[src/rtl/rf_write_ctrl.sv]
`default_nettype none
// ============================================================================
// Module   : rf_write_ctrl
// Brief    : Writeback initiator for the register file. Buffers execute-stage
//            results in an in-order FIFO, drains one registered write per
//            cycle and forwards pending values to the operand-read side.
// Revision : 1.0 - initial release
// ============================================================================
module rf_write_ctrl #(
    parameter int DEPTH = 2,
    parameter int AW    = 3,
    parameter int DW    = 8,
    localparam int PW   = $clog2(DEPTH),
    localparam int CW   = PW + 1
) (
    input  logic          clk,
    input  logic          rst,
    input  logic          in_valid,
    output logic          in_ready,
    input  logic [AW-1:0] in_reg,
    input  logic [DW-1:0] in_data,
    input  logic          rf_stall,
    output logic          RegWrite,
    output logic [AW-1:0] WriteReg,
    output logic [DW-1:0] WriteData,
    input  logic [AW-1:0] fwd_reg,
    output logic          fwd_hit,
    output logic [DW-1:0] fwd_data,
    output logic [CW-1:0] count,
    output logic          idle
);

    logic [AW-1:0] r_mem_reg  [DEPTH];
    logic [DW-1:0] r_mem_data [DEPTH];
    logic [PW-1:0] r_wr_ptr;
    logic [PW-1:0] r_rd_ptr;
    logic [CW-1:0] r_count;

    logic w_push;
    logic w_pop;

    // Full/empty come from the occupancy counter, never from pointer equality.
    assign in_ready = (r_count != CW'(DEPTH));
    assign w_push   = in_valid & in_ready;
    assign w_pop    = (r_count != '0) & ~rf_stall;
    assign count    = r_count;
    assign idle     = (r_count == '0) & ~RegWrite;

    always_ff @(posedge clk or posedge rst) begin
        if (rst) begin
            r_wr_ptr  <= '0;
            r_rd_ptr  <= '0;
            r_count   <= '0;
            RegWrite  <= 1'b0;
            WriteReg  <= '0;
            WriteData <= '0;
            for (int i = 0; i < DEPTH; i++) begin
                r_mem_reg[i]  <= '0;
                r_mem_data[i] <= '0;
            end
        end else begin
            if (w_push) begin
                r_mem_reg[r_wr_ptr]  <= in_reg;
                r_mem_data[r_wr_ptr] <= in_data;
                r_wr_ptr             <= r_wr_ptr + PW'(1);
            end
            if (w_pop) begin
                WriteReg  <= r_mem_reg[r_rd_ptr];
                WriteData <= r_mem_data[r_rd_ptr];
                r_rd_ptr  <= r_rd_ptr + PW'(1);
            end
            RegWrite <= w_pop;
            case ({w_push, w_pop})
                2'b10:   r_count <= r_count + CW'(1);
                2'b01:   r_count <= r_count - CW'(1);
                default: r_count <= r_count;
            endcase
        end
    end

    // Scan from oldest to newest so the youngest match overrides; the output
    // stage is the oldest candidate of all.
    always_comb begin
        fwd_hit  = 1'b0;
        fwd_data = '0;
        if (RegWrite && (WriteReg == fwd_reg)) begin
            fwd_hit  = 1'b1;
            fwd_data = WriteData;
        end
        for (int k = 0; k < DEPTH; k++) begin
            if ((CW'(k) < r_count) && (r_mem_reg[r_rd_ptr + PW'(k)] == fwd_reg)) begin
                fwd_hit  = 1'b1;
                fwd_data = r_mem_data[r_rd_ptr + PW'(k)];
            end
        end
    end

endmodule
`default_nettype wire

[config.mk]
export PLATFORM = asap7
export DESIGN_NAME = rf_write_ctrl
export DESIGN_NICKNAME = d
export VERILOG_FILES = /design/src/rtl/rf_write_ctrl.sv
export SDC_FILE = /design/constraint.sdc
export NUM_CORES = 1
export LEC_CHECK = 0
export BUFFER_PORTS_ARGS = -buffer_cell BUFx2_ASAP7_75t_R
export CAP_MARGIN = 15
export CELL_PAD_IN_SITES_DETAIL_PLACEMENT = 1
export CELL_PAD_IN_SITES_GLOBAL_PLACEMENT = 2
export CORE_ASPECT_RATIO = 1.5
export CORE_UTILIZATION = 30
export CORNER = WC
export DETAILED_ROUTE_END_ITERATION = 12
export PLACE_DENSITY = 0.65
export SLEW_MARGIN = 5
export SYNTH_ARGS = -nofsm -noshare
export SYNTH_HDL_FRONTEND = slang
export SYNTH_SLANG_ARGS = --single-unit
[constraint.sdc]
# times in ps, capacitances in fF
create_clock -name clk -period 1110 [get_ports clk]
set_input_delay 55.5 -clock clk [delete_from_list [all_inputs] [get_ports clk]]
set_output_delay 55.5 -clock clk [all_outputs]
set_load 5 [all_outputs]
[asap7_excerpts/config.mk]
# Some lines of asap7/config.mk
# The design's config.mk overrides what is set with ?=.
export DONT_USE_CELLS          = *x1p*_ASAP7* *xp*_ASAP7*
export DONT_USE_CELLS          += SDF* ICG*
export MIN_ROUTING_LAYER       ?= M2
export MIN_CLK_ROUTING_LAYER   ?= M4
export MAX_ROUTING_LAYER       ?= M7
[asap7_excerpts/tech.lef]
# Some lines of asap7/lef/asap7_tech_1x_201209.lef
LAYER M2
  TYPE ROUTING ;
  DIRECTION HORIZONTAL ;
  WIDTH 0.018 ;
  PITCH 0.045 0.036 ;
END M2
LAYER M3
  TYPE ROUTING ;
  DIRECTION VERTICAL ;
  PITCH 0.036 ;
  WIDTH 0.018 ;
END M3
LAYER M4
  TYPE ROUTING ;
  DIRECTION HORIZONTAL ;
  PITCH 0.048 ;
  WIDTH 0.024 ;
END M4
LAYER M5
  TYPE ROUTING ;
  DIRECTION VERTICAL ;
  PITCH 0.048 ;
  WIDTH 0.024 ;
END M5
LAYER M6
  TYPE ROUTING ;
  DIRECTION HORIZONTAL ;
  PITCH 0.064 ;
  WIDTH 0.032 ;
END M6
LAYER M7
  TYPE ROUTING ;
  DIRECTION VERTICAL ;
  PITCH 0.064 ;
  WIDTH 0.032 ;
  TYPE ROUTING ;
  DIRECTION VERTICAL ;
END M7
# Some lines of asap7/lef/asap7sc7p5t_28_R_1x_220121a.lef
SITE asap7sc7p5t
  CLASS CORE ;
  SIZE 0.054 BY 0.270 ;
END asap7sc7p5t
[asap7_excerpts/setRC.tcl]
# Some lines of asap7/setRC.tcl
# Resistance in kohm and capacitance in fF, per um of wire. Final timing uses extracted values instead.
set_layer_rc -layer M2 -resistance 4.62311E-02 -capacitance 1.84542E-01
set_layer_rc -layer M3 -resistance 3.63251E-02 -capacitance 1.53955E-01
set_layer_rc -layer M4 -resistance 2.03083E-02 -capacitance 1.89434E-01
set_layer_rc -layer M5 -resistance 1.93005E-02 -capacitance 1.71593E-01
set_layer_rc -layer M6 -resistance 1.18619E-02 -capacitance 1.76146E-01
set_layer_rc -layer M7 -resistance 1.25311E-02 -capacitance 1.47030E-01
set_wire_rc -signal -resistance 3.23151E-02 -capacitance 1.73323E-01
set_wire_rc -clock -resistance 5.13971E-02 -capacitance 1.44549E-01
[asap7_excerpts/cells.lib]
/* Parts of the Liberty data used for synthesis and timing (excerpt, values as in the source).
   Cells: for some kinds of gate, the type with the most total area after synthesis (run 1). Some
   cells of the worst setup path after layout (run 1) are included. Delay tables are given for some
   arcs of that path, cut to the rows and columns near its slews and loads. Of an arc's conditions,
   only those that set its delay on the path are kept. The other tables are samples, cut to their
   first index points. Units and nominal conditions, the same in each file, are given once.
   Everything else is left out. */
/* asap7/lib/NLDM/asap7sc7p5t_AO_RVT_SS_nldm_211120.lib.gz */
library (asap7sc7p5t_AO_RVT_SS_nldm_211120) {
  delay_model : table_lookup;
  capacitive_load_unit (1,ff);
  leakage_power_unit : "1pW";
  time_unit : "1ps";
  voltage_unit : "1V";
  nom_temperature : 100;
  nom_voltage : 0.63;
  operating_conditions (PVT_0P63V_100C) {
    process : 1;
    temperature : 100;
    voltage : 0.63;
  }
  lu_table_template (delay_template_7x7_x1) {
    variable_1 : input_net_transition;
    variable_2 : total_output_net_capacitance;
  }
  cell (AO21x1_ASAP7_75t_R) {
    area : 0.08748;
    leakage_power () {
      value : 1595.57;
    }
    pin (Y) {
      direction : output;
      function : "(A1 * A2) + (B)";
    }
    pin (A1) {
      direction : input;
      capacitance : 0.514506;
    }
    pin (A2) {
      direction : input;
      capacitance : 0.528252;
    }
    pin (B) {
      direction : input;
      capacitance : 0.529141;
    }
  }
  cell (AOI21x1_ASAP7_75t_R) {
    area : 0.11664;
    pin (Y) {
      direction : output;
      function : "(!A1 * !B) + (!A2 * !B)";
      timing () {
        related_pin : "B";
        timing_sense : negative_unate;
        timing_type : combinational;
        when : "(A1 * !A2)";
        cell_fall (delay_template_7x7_x1) {
          index_1 ("80, 160, 320");
          index_2 ("0.72, 1.44, 2.88");
          values ( \
            "25.931, 31.9735, 41.4654", \
            "35.6054, 43.9406, 56.9606", \
            "49.5255, 60.7004, 78.4038" \
          );
        }
      }
    }
    pin (A1) {
      direction : input;
      capacitance : 1.02945;
    }
    pin (A2) {
      direction : input;
      capacitance : 0.885352;
    }
    pin (B) {
      direction : input;
      capacitance : 1.06635;
    }
  }
  cell (AOI22x1_ASAP7_75t_R) {
    area : 0.1458;
    pin (Y) {
      direction : output;
      function : "(!A1 * !B1) + (!A1 * !B2) + (!A2 * !B1) + (!A2 * !B2)";
      timing () {
        related_pin : "A2";
        timing_sense : negative_unate;
        timing_type : combinational;
        when : "(A1 * !B1 * B2)";
        cell_rise (delay_template_7x7_x1) {
          index_1 ("20, 40, 80, 160");
          index_2 ("0.72, 1.44");
          values ( \
            "21.0395, 25.8535", \
            "26.5364, 31.9826", \
            "33.6112, 40.911", \
            "42.9582, 52.4274" \
          );
        }
      }
    }
    pin (A1) {
      direction : input;
      capacitance : 0.987656;
    }
    pin (A2) {
      direction : input;
      capacitance : 1.12209;
    }
    pin (B1) {
      direction : input;
      capacitance : 0.901128;
    }
    pin (B2) {
      direction : input;
      capacitance : 1.03835;
    }
  }
}
/* asap7/lib/NLDM/asap7sc7p5t_INVBUF_RVT_SS_nldm_220122.lib.gz */
library (asap7sc7p5t_INVBUF_RVT_SS_nldm_211120) {
  lu_table_template (delay_template_7x7_x1) {
    variable_1 : input_net_transition;
    variable_2 : total_output_net_capacitance;
  }
  cell (BUFx2_ASAP7_75t_R) {
    area : 0.0729;
    pin (Y) {
      direction : output;
      function : "A";
      timing () {
        related_pin : "A";
        timing_sense : positive_unate;
        timing_type : combinational;
        cell_rise (delay_template_7x7_x1) {
          index_1 ("20, 40, 80");
          index_2 ("2.88, 5.76, 11.52, 23.04");
          values ( \
            "35.1704, 44.8399, 63.53, 100.531", \
            "41.9959, 51.6744, 70.2806, 107.291", \
            "52.3365, 62.1418, 80.8792, 117.768" \
          );
        }
      }
    }
    pin (A) {
      direction : input;
      capacitance : 0.5065;
    }
  }
  cell (INVx2_ASAP7_75t_R) {
    area : 0.05832;
    pin (Y) {
      direction : output;
      function : "!A";
      timing () {
        related_pin : "A";
        timing_sense : negative_unate;
        timing_type : combinational;
        cell_rise (delay_template_7x7_x1) {
          index_1 ("40, 80, 160, 320");
          index_2 ("2.88, 5.76, 11.52");
          values ( \
            "26.0429, 36.1645, 54.5015", \
            "34.8508, 49.1032, 69.9361", \
            "46.119, 65.9546, 95.3076", \
            "60.8245, 88.3944, 128.872" \
          );
        }
      }
    }
    pin (A) {
      direction : input;
      capacitance : 1.10936;
    }
  }
}
/* asap7/lib/NLDM/asap7sc7p5t_OA_RVT_SS_nldm_211120.lib.gz */
library (asap7sc7p5t_OA_RVT_SS_nldm_211120) {
  cell (OA21x2_ASAP7_75t_R) {
    area : 0.10206;
    leakage_power () {
      value : 2495.68;
    }
    pin (Y) {
      direction : output;
      function : "(A1 * B) + (A2 * B)";
    }
    pin (A1) {
      direction : input;
      capacitance : 0.513005;
    }
    pin (A2) {
      direction : input;
      capacitance : 0.542924;
    }
    pin (B) {
      direction : input;
      capacitance : 0.531608;
    }
  }
}
/* asap7/lib/NLDM/asap7sc7p5t_SEQ_RVT_SS_nldm_220123.lib */
library (asap7sc7p5t_SEQ_RVT_SS_nldm_220123) {
  lu_table_template (delay_template_7x7) {
    variable_1 : input_net_transition;
    variable_2 : total_output_net_capacitance;
  }
  power_lut_template (passive_power_template_7x1) {
    variable_1 : input_transition_time;
  }
  cell (DFFASRHQNx1_ASAP7_75t_R) {
    area : 0.37908;
    leakage_power () {
      value : 4004.39;
    }
    pin (QN) {
      direction : output;
      function : "IQN";
      timing () {
        related_pin : "CLK";
        timing_sense : non_unate;
        timing_type : rising_edge;
        cell_fall (delay_template_7x7) {
          index_1 ("20, 40, 80");
          index_2 ("5.76, 11.52");
          values ( \
            "129.978, 162.66", \
            "136.878, 169.595", \
            "147.952, 180.674" \
          );
        }
      }
    }
    pin (CLK) {
      direction : input;
      capacitance : 0.433982;
      internal_power () {
        when : "(!D * !RESETN * !SETN * !QN)";
        rise_power (passive_power_template_7x1) {
          index_1 ("5, 10, 20");
          values ( \
            "0.212268, 0.210696, 0.208206" \
          );
        }
      }
    }
    pin (D) {
      direction : input;
      capacitance : 0.527811;
    }
    pin (RESETN) {
      direction : input;
      capacitance : 0.704025;
    }
    pin (SETN) {
      direction : input;
      capacitance : 1.02641;
    }
    ff (IQN,IQNN) {
      clear : "!SETN";
      clocked_on : "CLK";
      next_state : "!D";
      preset : "!RESETN";
    }
  }
}
/* asap7/lib/NLDM/asap7sc7p5t_SIMPLE_RVT_SS_nldm_211120.lib.gz */
library (asap7sc7p5t_SIMPLE_RVT_SS_nldm_211120) {
  lu_table_template (delay_template_7x7_x1) {
    variable_1 : input_net_transition;
    variable_2 : total_output_net_capacitance;
  }
  cell (AND4x1_ASAP7_75t_R) {
    area : 0.10206;
    pin (Y) {
      direction : output;
      function : "(A * B * C * D)";
      timing () {
        related_pin : "C";
        timing_sense : positive_unate;
        timing_type : combinational;
        cell_rise (delay_template_7x7_x1) {
          index_1 ("20, 40");
          index_2 ("0.72, 1.44");
          values ( \
            "45.9436, 52.4657", \
            "49.8562, 56.3401" \
          );
        }
      }
    }
    pin (A) {
      direction : input;
      capacitance : 0.553061;
    }
    pin (B) {
      direction : input;
      capacitance : 0.510941;
    }
    pin (C) {
      direction : input;
      capacitance : 0.507309;
    }
    pin (D) {
      direction : input;
      capacitance : 0.526481;
    }
  }
  cell (NAND2x1_ASAP7_75t_R) {
    area : 0.08748;
    leakage_power () {
      value : 1019.9;
    }
    pin (Y) {
      direction : output;
      function : "(!A) + (!B)";
    }
    pin (A) {
      direction : input;
      capacitance : 0.924899;
    }
    pin (B) {
      direction : input;
      capacitance : 0.924444;
    }
  }
  cell (XOR2x1_ASAP7_75t_R) {
    area : 0.17496;
    pin (Y) {
      direction : output;
      function : "(A * !B) + (!A * B)";
      timing () {
        related_pin : "B";
        timing_sense : positive_unate;
        timing_type : combinational;
        when : "!A";
        cell_rise (delay_template_7x7_x1) {
          index_1 ("10, 20, 40, 80");
          index_2 ("0.72, 1.44, 2.88");
          values ( \
            "27.6554, 32.4174, 41.4436", \
            "30.8184, 35.5638, 44.7181", \
            "36.2971, 41.0464, 50.3564", \
            "44.405, 49.2344, 58.3816" \
          );
        }
      }
    }
    pin (A) {
      direction : input;
      capacitance : 1.40758;
    }
    pin (B) {
      direction : input;
      capacitance : 1.41527;
    }
  }
}
Yosys cells after proc, flatten, opt, wreduce, memory -nomap -nowiden
Cells that the tools add are included.

word-level totals
  logic and storage cells = 66
  bits of input ports = 18
  register bits after elaboration = 38

operators by class
  $lt $le $gt $ge = 6
  mux-type cells = 25
  reductions and logical operators = 7
  add/sub/neg operators = 4
  bitwise gates (word level) = 8
  equality and inequality tests = 6

operator list
  operator                                                                       count
  8-bit 2-to-1 mux                                                               10
  3-bit 2-to-1 mux                                                               7
  16-bit bitwise mux                                                             1
  3-bit == test                                                                  3
  8-bit demux with 1-bit select                                                  1
  6-bit bitwise mux                                                              1
  2-bit greater-or-equal comparator (second input constant)                      3
  1-bit NOT with 2-bit output                                                    3
  1-bit logical AND                                                              4
  1-bit by 2-bit less-than comparator with 1-bit output (first input constant)   2
  2-bit case mux with 2 select lines                                             1
  2-bit nonzero test                                                             2
  1-bit bitwise AND                                                              3
  3-bit demux with 1-bit select                                                  1
  1-bit 2-to-1 mux                                                               3
  1-bit adder (second input constant)                                            2
  2-bit by 1-bit adder with 2-bit output (second input constant)                 1
  2-bit by 1-bit == test with 1-bit output (second input constant)               1
  2-bit == test (second input constant)                                          1
  2-bit logical NOT                                                              1
  2-bit by 1-bit less-than comparator with 1-bit output (second input constant)  1
  2-bit inequality test (second input constant)                                  1
  1-bit NOT                                                                      2
  2-bit by 1-bit subtractor with 2-bit output (second input constant)            1

Depth between registers and ports, before layout
Gate-level depths: netlist (run 1).

  word-level depth = 8
  mapped depth = 9
  gate-level depth less buffers = 6

Worst setup path before layout (run 1)
Ideal clock, no wire load.

  path kind = register to output
  start point = reg r_rd_ptr
  end point = out fwd_data[5]
  path buffers = 2
  stages on the path, launching flop included = 9
  path slack = 621.5 ps
  arrival time = 433.0 ps
  cells stage by stage = DFFASRHQNx1 BUFx6f AND2x4 AO21x2 XOR2x1 AND4x2 BUFx12f OR3x1 AOI22x1

on the way
  word-level cells in the longest chain between the ends = 8
  elaborated cells on any way between the ends = 21
  classes of those cells = 1 x add/sub; 2 x eq/ne; 14 x mux; 2 x bitwise; 2 x reduce/logical

RTL lines
  item                                                                                   line    RTL
  start: declaration                                                                     36      logic [PW-1:0] r_rd_ptr;
  start signal: assignment                                                               70      r_rd_ptr <= r_rd_ptr + PW'(1);
  1-bit adder or 1-bit NOT with 2-bit output (tied branches)                             91, 93
  1-bit NOT with 2-bit output (not written as such) or 3-bit 2-to-1 mux (tied branches)  91, 93
  3-bit 2-to-1 mux (not written as such) (2 in a row)                                    91      if ((CW'(k) < r_count) && (r_mem_reg[r_rd_ptr + PW'(k)] == fwd_reg)) begin
  3-bit 2-to-1 mux (not written as such) or 3-bit == test (tied branches)                91
  3-bit == test or 1-bit logical AND (tied branches)                                     91
  1-bit logical AND or 8-bit 2-to-1 mux (tied branches)                                  91
  8-bit 2-to-1 mux *                                                                     91
  end: declaration                                                                       28      output logic [DW-1:0] fwd_data,

Every way passes the cells marked *; elsewhere a longest branch is shown, timed or not. The select of a mux whose other input is x is not followed.

Final worst setup path (run 1)
  start point = reg r_rd_ptr
  end point = out fwd_data[0]

The elaborated chain is that of the path after synthesis.

The excerpt's cells in the synthesized netlist (run 1)
cells by type
  cell type                      count  area (µm²)
  DFFASRHQNx1                    38     14.405
  OA21x2                         29     2.960
  AO21x1                         33     2.887
  NAND2x1                        26     2.274
  AOI22x1                        8      1.166
  AOI21x1                        9      1.050
  XOR2x1                         4      0.700
  BUFx2                          7      0.510
  INVx2                          2      0.117
  AND4x1                         1      0.102
  types not in the excerpt (18)  84     7.640
  all cells                      241    33.811

Slew, load and delay along the final worst setup path (run 1)
Loads are pin plus wire capacitance. Wire resistance can move a delay away from a plain table lookup.

start of the path
  path kind = register to output
  launch clock arrival = 79.8 ps

arcs
  cell type    timing arc  edges         input wire delay (ps)  slew at the input (ps)  fanout  load capacitance (fF)  arc delay (ps)  output arrival (ps)
  DFFASRHQNx1  CLK -> QN   rise -> fall  0.0                    34.3                    10      6.61                   139.4           219.2
  INVx2        A -> Y      fall -> rise  0.6                    97.4                    15      10.12                  69.5            289.3
  AO21x1       A2 -> Y     rise -> rise  0.4                    95.9                    1       1.45                   49.9            339.6
  XOR2x1       B -> Y      rise -> rise  0.0                    29.1                    1       0.60                   32.5            372.2
  AND4x1       C -> Y      rise -> rise  0.0                    22.9                    1       0.55                   44.9            417.1
  BUFx2        A -> Y      rise -> rise  0.0                    20.5                    17      19.79                  87.3            504.5
  AOI21x1      B -> Y      rise -> fall  7.1                    156.6                   1       1.20                   40.7            552.2
  AOI22x1      A2 -> Y     fall -> rise  0.1                    45.5                    1       0.98                   29.5            581.9
  BUFx2        A -> Y      rise -> rise  0.2                    45.3                    1       5.20                   50.9            632.9

at the end point
  arrival time = 633.5 ps
  required time = 1054.5 ps
  path slack = 421.0 ps

==> key figures, run 1 <==
Status
  • Status: complete, no violations

Pwr
  • Power Dens Cells: 5590 nW/µm²
  • Leakage: 385 nW
  • Max IR drop VDD: 950 µV

Routing
  • Routed via count: 2273
  • DR DRC count: 0
  • M4 WL: 51 µm
  • Pre-antenna DRT Iters: 3
  • M3 wire length: 328 µm
  • ANT nets after route: 0
  • Routed len/inst: 1.66 µm
  • Initial DRC count: 56
  • Vias per Instance: 5.48
  • Final wirelength: 689 µm
  • Routed M2 length: 279 µm

Worst setup path
  • Crit path kind: reg2out
  • CP arrival: 633 ps
  • Most Frequent Cell on Critical Path: BUFx2
  • Critical-path cell list: INVx2 -> AO21x1 -> XOR2x1 -> AND4x1 -> BUFx2 -> AOI21x1 -> AOI22x1 -> BUFx2
  • Max stage delay on crit path: 139 ps
  • Critical Path RT: 1055 ps
  • Capture point of the worst reg-to-reg path: count[0]$_DFFE_PP0P_
  • Worst r2r src: count[0]$_DFFE_PP0P_
  • CP top delay family: buffers and inverters
  • Endpoint class of the critical path: output pin
  • CP bufs+invs: 3
  • Critical-path top delay cell: DFFASRHQNx1
  • Worst-path fanout max: 17
  • Worst setup SP type: flop
  • FF-to-FF path depth: 4
  • FF-to-FF setup slack: 628 ps

Place
  • Port bufs: 42
  • Placer Congestion: 0.521
  • Post-DP HPWL: 534 µm

Clock tree
  • Skew-Pair Late Insertion Delay: 80 ps
  • CTS tree: built
  • H-tree depth: 2
  • Clk slew on worst S/H paths: 35 ps
  • CTS sink cnt: 38
  • Num CTS Buffers: 5
  • Post-CTS sizing: 0
  • Max clock buf depth: 2
  • Root buf cell: BUFx4

Logic synthesis
  • Largest cells by area after synthesis: DFFASRHQNx1 (43%), OA21x2 (8.8%), AO21x1 (8.5%)
  • Most frequent cell after synthesis: DFFASRHQNx1
  • Area leader, netlist: DFFASRHQNx1
  • Post-Syn Area: 33.8 µm²
  • Top FF cell, synth: DFFASRHQNx1
  • Synth Area per Inst: 0.140 µm²
  • Post-synth top cells: DFFASRHQNx1 (38), AO21x1 (33), OA21x2 (29)
  • Register area share after synthesis: 0.426
  • FF+latch count, synth: 38
  • Post-Synthesis Cells: 241
  • Distinct cells, synth: 28
  • Post-synth ARST share: 1.00
  • Ys Warns: 1
  • Top-area cell type share of the netlist area: 0.426

Die
  • Core Region: 110 µm²
  • Die X: 10.7 µm
  • Die Span Y: 15.0 µm
  • Initial Util: 0.308
  • Num rows: 47
  • Die area: 160 µm²
  • IO Count: 43

Layout
  • Layout area overhead: 21.6%
  • Max reg flops: 16
  • Final design utilization: 0.375
  • Final nets: 339
  • Ant. Diodes: 0
  • Layout cell share with drive strength beyond 1: 0.389

Timing
  • Slew @ Worst Pin: 244 ps
  • RSZ-0062 raised after global routing: false
  • Min Hold Slack: 6.15 ps
  • Final Hold Vio Count: 0
  • Minimum clock period: 689 ps
  • TNS Setup: 0 ps
  • Crit share post-route: 0.621
  • Clk_skew: 4.68 ps
  • Relative slew slack: 0.239
  • Max-slew violations: 0
  • Fmax achieved: 1450 MHz
  • Final setup fails: 0

Worst hold path
  • Hold path start: in_data[0]
  • Hold Path Class: in2reg
  • Number of cells on the worst hold path: 2
  • Worst-case hold path end point: r_mem_data[8]$_DFFE_PP0P_

Global route
  • Largest net degree at the start of global routing: 36
  • Overflow after GRT: 0
  • First-pass GRT wire length: 1140 µm
  • Vias in the first global route: 2227
  • GRT Util Overall: 0.0564

Flow run
  • Max Cap Violations: 0
[worst max path at each step]
stage                               startpoint          end  depth (start not counted)
after CTS                 r_rd_ptr$_DFFE_PP0P_  fwd_data[4]                          8
after global routing      r_rd_ptr$_DFFE_PP0P_  fwd_data[4]                          8
final                     r_rd_ptr$_DFFE_PP0P_  fwd_data[0]                          8
after floorplan           r_rd_ptr$_DFFE_PP0P_  fwd_data[5]                          8
after global placement    r_rd_ptr$_DFFE_PP0P_  fwd_data[4]                          8
after detailed placement  r_rd_ptr$_DFFE_PP0P_  fwd_data[4]                          8
[per-stage QoR]
stage          cell area (µm²)  total power [W]  cells  worst slack, ps
2_1_floorplan             35.4         0.000191    278              622
3_3_place_gp              39.8         0.000209    403              515
3_5_place_dp              39.8         0.000210    403              512
4_1_cts                   40.9         0.000232    412              415
5_1_grt                   41.1         0.000241    415              385
6_report                  41.1         0.000230    415              421
[power breakdown]
| part | switching [W] | internal (W) |
|---|---|---|
| Clock | 0.0000105 | 0.0000123 |
| Sequential | 0.0000141 | 0.0000567 |
| Combinational | 0.0000715 | 0.0000642 |
| Total | 0.0000961 | 0.000133 |
[cells by family (layout without fill, tap and decap cells)]
kind of cell	Yosys count	after routing	synth area share
AOI/OAI and AO/OA	81	81	0.245
and+or+nand+nor	68	68	0.181
buffers and inverters	40	83	0.0832
DFF	38	38	0.426
xor gates and xnor gates	13	13	0.0634
other	1	38	0.00129
[repair_timing]
| item | in CTS | in global routing |
|---|---|---|
| endpoints found under the hold margin | 3 | 3 |
| hold buffers | 2 | 3 |
| setup buffers | 0 | 0 |
[worst register-to-register path, stage delays in order (launching register included)]
cell and delay [ps]:
DFFASRHQNx1 126, AO21x1 103, INVx1 108, XNOR2x2 79, XNOR2x2 43
[per-layer routing]
layer | part of all wire | track usage | up-vias
M7 | 0 | 0 | -
M6 | 0 | 0 | 0
M5 | 0.041 | 0.0214 | 0
M4 | 0.074 | 0.0205 | 28
M3 | 0.48 | 0.109 | 99
M2 | 0.40 | 0.125 | 1244
M1 | - | - | 902
[layout by cell type (no fill, tap or decap), types with 9 or more instances in the layout]
master       count
AO21x1          33
OA21x2          29
INVx1           23
OR3x1            9
AOI21x1          9
DFFASRHQNx1     38
TIEHIx1         38
NAND2x1         26
AND2x2          23
BUFx2           50
[area by class of cell]
type | count | area [µm²]
sequential | 38 | 14.4
timing repair buffer | 50 | 3.65
tap | 94 | 2.74
inverter | 26 | 1.18
clock buffer | 7 | 0.919
tie | 38 | 1.66
multi-input combinational | 162 | 16.5
fill | 731 | 68.5
Power figures use the tool's default switching activity.
==> run 2: changes to the inputs <==
==> constraint.sdc (replaced) <==
# times in ps, capacitances in fF
create_clock -name clk -period 640 [get_ports clk]
set_input_delay 32 -clock clk [delete_from_list [all_inputs] [get_ports clk]]
set_output_delay 32 -clock clk [all_outputs]
set_load 5 [all_outputs]
==> run 2 against run 1 <==
Compared with the run above:
- sequential share of layout area down 0.73 points
- hold slack worse by 5.8 ps
- combinational power grew 77%
- global-route usage is essentially flat
- clock skew grew 0.96 ps
- critical path depth is the same
- clock-buffer cell count is 1 lower
- via count is 2.6% higher
- wire length rose by 2.0%
- sequential power rose by 72%
==> key figures, run 2 (same netlist as run 1, synthesis figures left out) <==
Status
  • Status: complete, no violations

Layout
  • Layout area overhead: 24.1%
  • Storage element area: 14.4 µm² (unchanged)
  • Most common cell after layout, fill and taps aside: BUFx2
  • Final instance area: 42.0 µm² (+2.1%)
  • Max reg flops: 16 (unchanged)
  • Non-Filler Instances: 428 (+3.1%)
  • Commonest non-fill, non-tap cells in the layout: BUFx2 (60), DFFASRHQNx1 (38), TIEHIx1 (38), AO21x1 (33), OA21x2 (29)
  • Layout cell share with drive strength beyond 1: 0.413 (+0.0238)
  • Ant. Diodes: 0 (unchanged)
  • Area of the multi-input gates: 16.5 µm² (unchanged)
  • Final nets: 351 (+3.5%)
  • Fillers: 710 (-2.9%)

Clock tree
  • Skew-Pair Late Insertion Delay: 81 ps (about the same)
  • Num CTS Buffers: 5 (unchanged)
  • Max clock buf depth: 2 (unchanged)
  • H-tree depth: 2 (unchanged)
  • Clk slew on worst S/H paths: 37 ps (+2 ps)
  • Root buf cell: BUFx4
  • CTS sink cnt: 38 (unchanged)
  • CTS tree: built

Die
  • Die Span Y: 15.0 µm (unchanged)
  • Core Region: 110 µm² (unchanged)
  • Num rows: 47 (unchanged)
  • Initial Util: 0.308 (unchanged)
  • Die area: 160 µm² (unchanged)
  • IO Count: 43 (unchanged)
  • Die X: 10.7 µm (unchanged)

Worst setup path
  • FF-to-FF setup slack: 196 ps (-432 ps)
  • Origin of the worst setup path: r_rd_ptr$_DFFE_PP0P_
  • Worst-path fanout max: 17 (unchanged)
  • Crit path kind: reg2out
  • Capture point of the worst reg-to-reg path: r_mem_reg[1]$_DFFE_PP0P_
  • Worst setup SP type: flop
  • CP arrival: 580 ps (-53 ps)
  • Worst Setup EP: fwd_data[4]
  • Worst r2r src: count[1]$_DFFE_PP0P_
  • Critical Path RT: 608 ps (-447 ps)
  • FF-to-FF path depth: 5 (+1)
  • Endpoint class of the critical path: output pin

Global route
  • Overflow after GRT: 0 (unchanged)
  • Largest net degree at the start of global routing: 25 (-31%)
  • First-pass GRT wire length: 1140 µm (about the same)
  • Vias in the first global route: 2321 (+4.2%)
  • GRT Util Overall: 0.0564 (about the same)

Timing
  • Fmax achieved: 1630 MHz
  • Crit share post-route: 0.956
  • Max-slew violations: 0 (unchanged)
  • Slew @ Worst Pin: 192 ps (-52.1 ps)
  • TNS Setup: 0 ps (unchanged)
  • Final setup fails: 0 (unchanged)
  • Relative slew slack: 0.401 (+0.163)
  • Clk_skew: 5.64 ps (+0.963 ps)
  • Minimum clock period: 612 ps
  • Final Hold Vio Count: 0 (unchanged)
  • RSZ-0062 raised after global routing: false

Routing
  • Initial DRC count: 42 (-25%)
  • Final wirelength: 703 µm (+2.0%)
  • Vias per Instance: 5.45 (-0.48%)
  • Routed len/inst: 1.64 µm (-1.1%)
  • Routed via count: 2333 (+2.6%)
  • Pre-antenna DRT Iters: 3 (unchanged)
  • Routed M2 length: 296 µm (+6.1%)
  • ANT nets after route: 0 (unchanged)
  • DR DRC count: 0 (unchanged)
  • M4 WL: 37 µm (-27%)
  • M3 wire length: 341 µm (+4.0%)

Flow run
  • Max Cap Violations: 0 (unchanged)

Pwr
  • Power Total: 0.000398 W (+73%)
  • Power Dens Cells: 9490 nW/µm² (+70%)
  • Max IR drop VDD: 1710 µV (+80%)
  • Leakage: 397 nW (+3.1%)

Worst hold path
  • Hold Path Class: in2async

Place
  • Post-DP HPWL: 544 µm (+1.8%)
  • Dpl cell area: 40.0 µm² (+0.40%)
  • Port bufs: 42 (unchanged)
  • Placed instance count: 405 (+0.50%)
  • Placer Congestion: 0.541 (+3.9%)
run 2: per-stage QoR:
step	util	hold WS, ps	worst slack, ps
after floorplan	-	46.8	175
after global placement	0.365	74.4	103
after detailed placement	0.365	73.9	98.0
after CTS	0.382	0.739	0.271
after global routing	0.383	3.26	9.80
final	0.383	0.330	27.9
run 2: worst min path at each step:
| stage | slack, ps | depth (start not counted) | end | start |
|---|---|---|---|---|
| finish | 0.3 | 3 | r_mem_data[9]$_DFFE_PP0P_ | rst |
| global route | 3 | 3 | r_mem_data[9]$_DFFE_PP0P_ | rst |
| CTS | 0.7 | 3 | r_mem_data[9]$_DFFE_PP0P_ | rst |
| detailed placement | 74 | 2 | r_mem_data[9]$_DFFE_PP0P_ | rst |
| global placement | 74 | 2 | r_mem_reg[0]$_DFFE_PP0P_ | in_reg[0] |
| floorplan | 47 | 1 | r_mem_data[0]$_DFFE_PP0P_ | in_data[0] |
run 2: per-layer routing:
metal / vias up / share of wire / global-route usage
M1: 929 / - / -
M2: 1302 / 0.42 / 0.125
M3: 76 / 0.49 / 0.113
M4: 26 / 0.053 / 0.0164
M5: 0 / 0.038 / 0.0207
M6: 0 / 0 / 0
M7: - / 0 / 0
run 2: power breakdown:
| part | switching (W) | leakage [nW] | total [W] | internal [W] |
|---|---|---|---|---|
| registers | 0.0000234 | 97.8 | 0.000122 | 0.0000983 |
| clock network | 0.0000190 | 13.7 | 0.0000352 | 0.0000162 |
| logic | 0.000127 | 285 | 0.000241 | 0.000115 |
| total | 0.000169 | 397 | 0.000398 | 0.000229 |
run 2: final cells by class:
cell class,count,share of cell area
sequential,38,0.343
timing repair buffer,62,0.110
clock inverter,2,0.00347
tie,38,0.0396
inverter,26,0.0281
multi-input combinational,162,0.394
clock buffer,6,0.0163
tap,94,0.0653
run 2: repair_timing:
item | in CTS | in global routing
setup buffers | 0 | 1
hold endpoints to repair | 41 | 0
setup endpoints to repair | 0 | 8
hold buffers | 14 | 0
resized for setup | 0 | 0
run 2: critical path: stages, from the launching register on:
cell and delay, ps:
DFFASRHQNx1 109, BUFx6f 41, AND2x2 30, AO21x1 43, XOR2x2 55, AND4x2 101
OR3x1 47, AOI22x1 17, BUFx2 52
==> run 3: changes to the inputs <==
--- a/config.mk
+++ b/config.mk
@@ -9,7 +9,6 @@
 export CAP_MARGIN = 15
 export CELL_PAD_IN_SITES_DETAIL_PLACEMENT = 1
 export CELL_PAD_IN_SITES_GLOBAL_PLACEMENT = 2
-export CORE_ASPECT_RATIO = 1.5
 export CORE_UTILIZATION = 30
 export CORNER = WC
 export DETAILED_ROUTE_END_ITERATION = 12
==> constraint.sdc (replaced) <==
# times in ps, capacitances in fF
create_clock -name clk -period 650 [get_ports clk]
set_input_delay 32.5 -clock clk [delete_from_list [all_inputs] [get_ports clk]]
set_output_delay 32.5 -clock clk [all_outputs]
set_load 5 [all_outputs]
==> run 3 against run 2 <==
Compared with the run above:
- combinational power hardly changed
- wire length up 1.6%
- critical path type unchanged
- flip-flop and latch count is the same
- cell area increased by 1.1%
- via count rose by 2.1%
==> key figures, run 3 (same netlist as run 1, synthesis figures left out) <==
Layout
  • Layout cell share with drive strength beyond 1: 0.438 (+0.0252)
  • Final design utilization: 0.381 (-0.00189)
  • Layout area overhead: 25.6%
  • Ant. Diodes: 0 (unchanged)
  • Most common cell after layout, fill and taps aside: BUFx2
  • Commonest non-fill, non-tap cells in the layout: BUFx2 (80), DFFASRHQNx1 (38), TIEHIx1 (38), AO21x1 (33), OA21x2 (29)
  • Fillers: 724 (+2.0%)
  • Max reg flops: 16 (unchanged)
  • Final nets: 366 (+4.3%)

Worst setup path
  • Critical-path cell list: BUFx6f -> INVx2 -> AO21x2 -> XOR2x1 -> AND4x2 -> OR3x1 -> AOI22x1 -> BUFx2
  • Critical Path RT: 618 ps (+10 ps)
  • Worst setup SP type: flop
  • Crit path kind: reg2out
  • Worst-path fanout max: 17 (unchanged)
  • CP bufs+invs: 3 (+1)
  • CP top delay family: simple AND/OR/NAND/NOR gates
  • Endpoint class of the critical path: output pin
  • Max stage delay on crit path: 103 ps (-6 ps)
  • CP arrival: 578 ps (-2 ps)
  • Critical-path top delay cell: DFFASRHQNx1

Pwr
  • Int Power: 0.000222 W (-3.3%)
  • Power Total: 0.000389 W (-2.4%)
  • Switching pwr: 0.000167 W (-1.1%)
  • Clk pwr share: 0.077 (-0.011)
  • Max IR drop VDD: 2640 µV (+54%)
  • Sw frac: 0.430 (+0.00532)
  • Sequential power share: 0.306 (about the same)
  • Leakage: 407 nW (+2.7%)
  • Gate power share: 0.616 (+0.010)
  • Power Dens Cells: 9160 nW/µm² (-3.5%)

Place
  • Post-DP HPWL: 530 µm (-2.6%)
  • Placer Congestion: 0.497 (-8.2%)
  • Port bufs: 42 (unchanged)
  • Dpl ws: 107 ps (+8.67 ps)

Worst hold path
  • Hold Path Class: in2async

Clock tree
  • Post-CTS sizing: 0 (unchanged)
  • H-tree depth: 2 (unchanged)
  • CTS tree: built
  • Clk slew on worst S/H paths: 58 ps (+22 ps)
  • Root buf cell: BUFx2
  • CTS sink cnt: 38 (unchanged)
  • Skew-Pair Late Insertion Delay: 81 ps (about the same)
  • Max clock buf depth: 2 (unchanged)
  • Num CTS Buffers: 5 (unchanged)

Global route
  • M3 Use GR: 0.0932 (-0.0200)
  • Grt peak-use layer: M2
  • Vias in the first global route: 2210 (-4.8%)
  • Largest net degree at the start of global routing: 27 (+8.0%)
  • Overflow after GRT: 0 (unchanged)
  • GRT Util Overall: 0.0556 (-0.000753)
  • M4 GRT Util: 0.0173 (+0.000873)
  • First-pass GRT wire length: 1150 µm (+0.35%)
  • M2 usage: 0.150 (+0.0248)

Die
  • Die X: 12.6 µm (+18%)
  • IO Count: 43 (unchanged)
  • Initial Util: 0.303 (-0.00500)
  • Core Region: 111 µm² (+1.6%)
  • Die area: 159 µm² (-0.55%)
  • Num rows: 39 (-17%)
  • Die Span Y: 12.6 µm (-16%)

Timing
  • RSZ-0062 raised after global routing: false
  • Final Hold Vio Count: 0 (unchanged)
  • Fmax achieved: 1640 MHz
  • Relative slew slack: 0.387 (-0.0149)
  • Minimum clock period: 611 ps
  • Final setup fails: 0 (unchanged)
  • Min Hold Slack: 11.3 ps (+10.9 ps)
  • Final worst slack: 39.3 ps (+11.4 ps)
  • Clk_skew: 8.43 ps (+2.79 ps)
  • Max-slew violations: 0 (unchanged)
  • Slew @ Worst Pin: 196 ps (+4.76 ps)
  • TNS Setup: 0 ps (unchanged)
  • Crit share post-route: 0.940

Routing
  • Vias per Instance: 5.58 (+2.3%)
  • Routed len/inst: 1.67 µm (+1.8%)
  • Final wirelength: 714 µm (+1.6%)
  • Initial DRC count: 72 (+71%)
  • DR DRC count: 0 (unchanged)
  • ANT nets after route: 0 (unchanged)
  • Routed via count: 2382 (+2.1%)
  • Pre-antenna DRT Iters: 2 (-1)

Status
  • Status: complete, no violations

Flow run
  • Max Cap Violations: 0 (unchanged)
==> run 3: cell count changes in the layout (fill, tap and decap cells not counted), sizes merged <==
| cell | before | now |
|---|---|---|
| BUF | 68 | 83 |
==> run 3: worst paths after layout <==
kind	from	to	slack (ps)	cells after the start
min in group clk	in_valid	count[1]$_DFFE_PP0P_	17	4
min	rst	r_mem_data[1]$_DFFE_PP0P_	11	4
max	r_rd_ptr$_DFFE_PP0P_	fwd_data[4]	39	8
min reg2reg	r_mem_reg[4]$_DFFE_PP0P_	r_mem_reg[4]$_DFFE_PP0P_	108	2
max reg2reg	count[1]$_DFFE_PP0P_	r_mem_reg[1]$_DFFE_PP0P_	196	5
max in group asynchronous	rst	r_mem_data[15]$_DFFE_PP0P_	478	5
==> run 3: what timing repair did <==
item                                    in CTS  in global routing
endpoints found under the setup margin       2                  0
hold buffers                                23                  6
setup buffers                                1                  0
endpoints found under the hold margin       35                 10
==> run 3: power by group through the flow <==
stage	sequential (W)	clock (W)	combinational, W
floorplan	0.000119	0	0.000207
global placement	0.000123	0	0.000235
detailed placement	0.000123	0	0.000236
CTS	0.000120	0.0000316	0.000242
global route	0.000122	0.0000331	0.000253
finish	0.000119	0.0000301	0.000240
==> run 3: routing by layer <==
layer,vias up,routed length [µm]
M7,-,0
M5,0,17
M6,0,0
M4,21,34
M1,962,-
M3,70,306
M2,1329,356
==> run 3: layout make-up <==
| type | count | area, µm² | share of cell area |
|---|---|---|---|
| Sequential cell | 38 | 14.4 | 0.339 |
| Tap cell | 78 | 2.27 | 0.0536 |
| Inverter | 26 | 1.18 | 0.0278 |
| Clock inverter | 2 | 0.146 | 0.00343 |
| Clock buffer | 6 | 0.539 | 0.0127 |
| Multi-Input combinational cell | 162 | 16.5 | 0.390 |
| Tie cell | 38 | 1.66 | 0.0391 |
| Timing Repair Buffer | 77 | 5.70 | 0.134 |
==> run 3: worst register-to-register path, stage delays in order (launching register included) <==
cell         delay, ps
DFFASRHQNx1        129
INVx2               37
NAND2x1             22
AND2x2              60
NAND2x1            112
OA21x2              67
==> run 3: per-stage QoR <==
stage / cells / cell area, µm²
CTS: 421 / 42.0
floorplan: 278 / 35.4
finish: 427 / 42.5
global route: 427 / 42.5
detailed placement: 389 / 39.5
global placement: 389 / 39.5
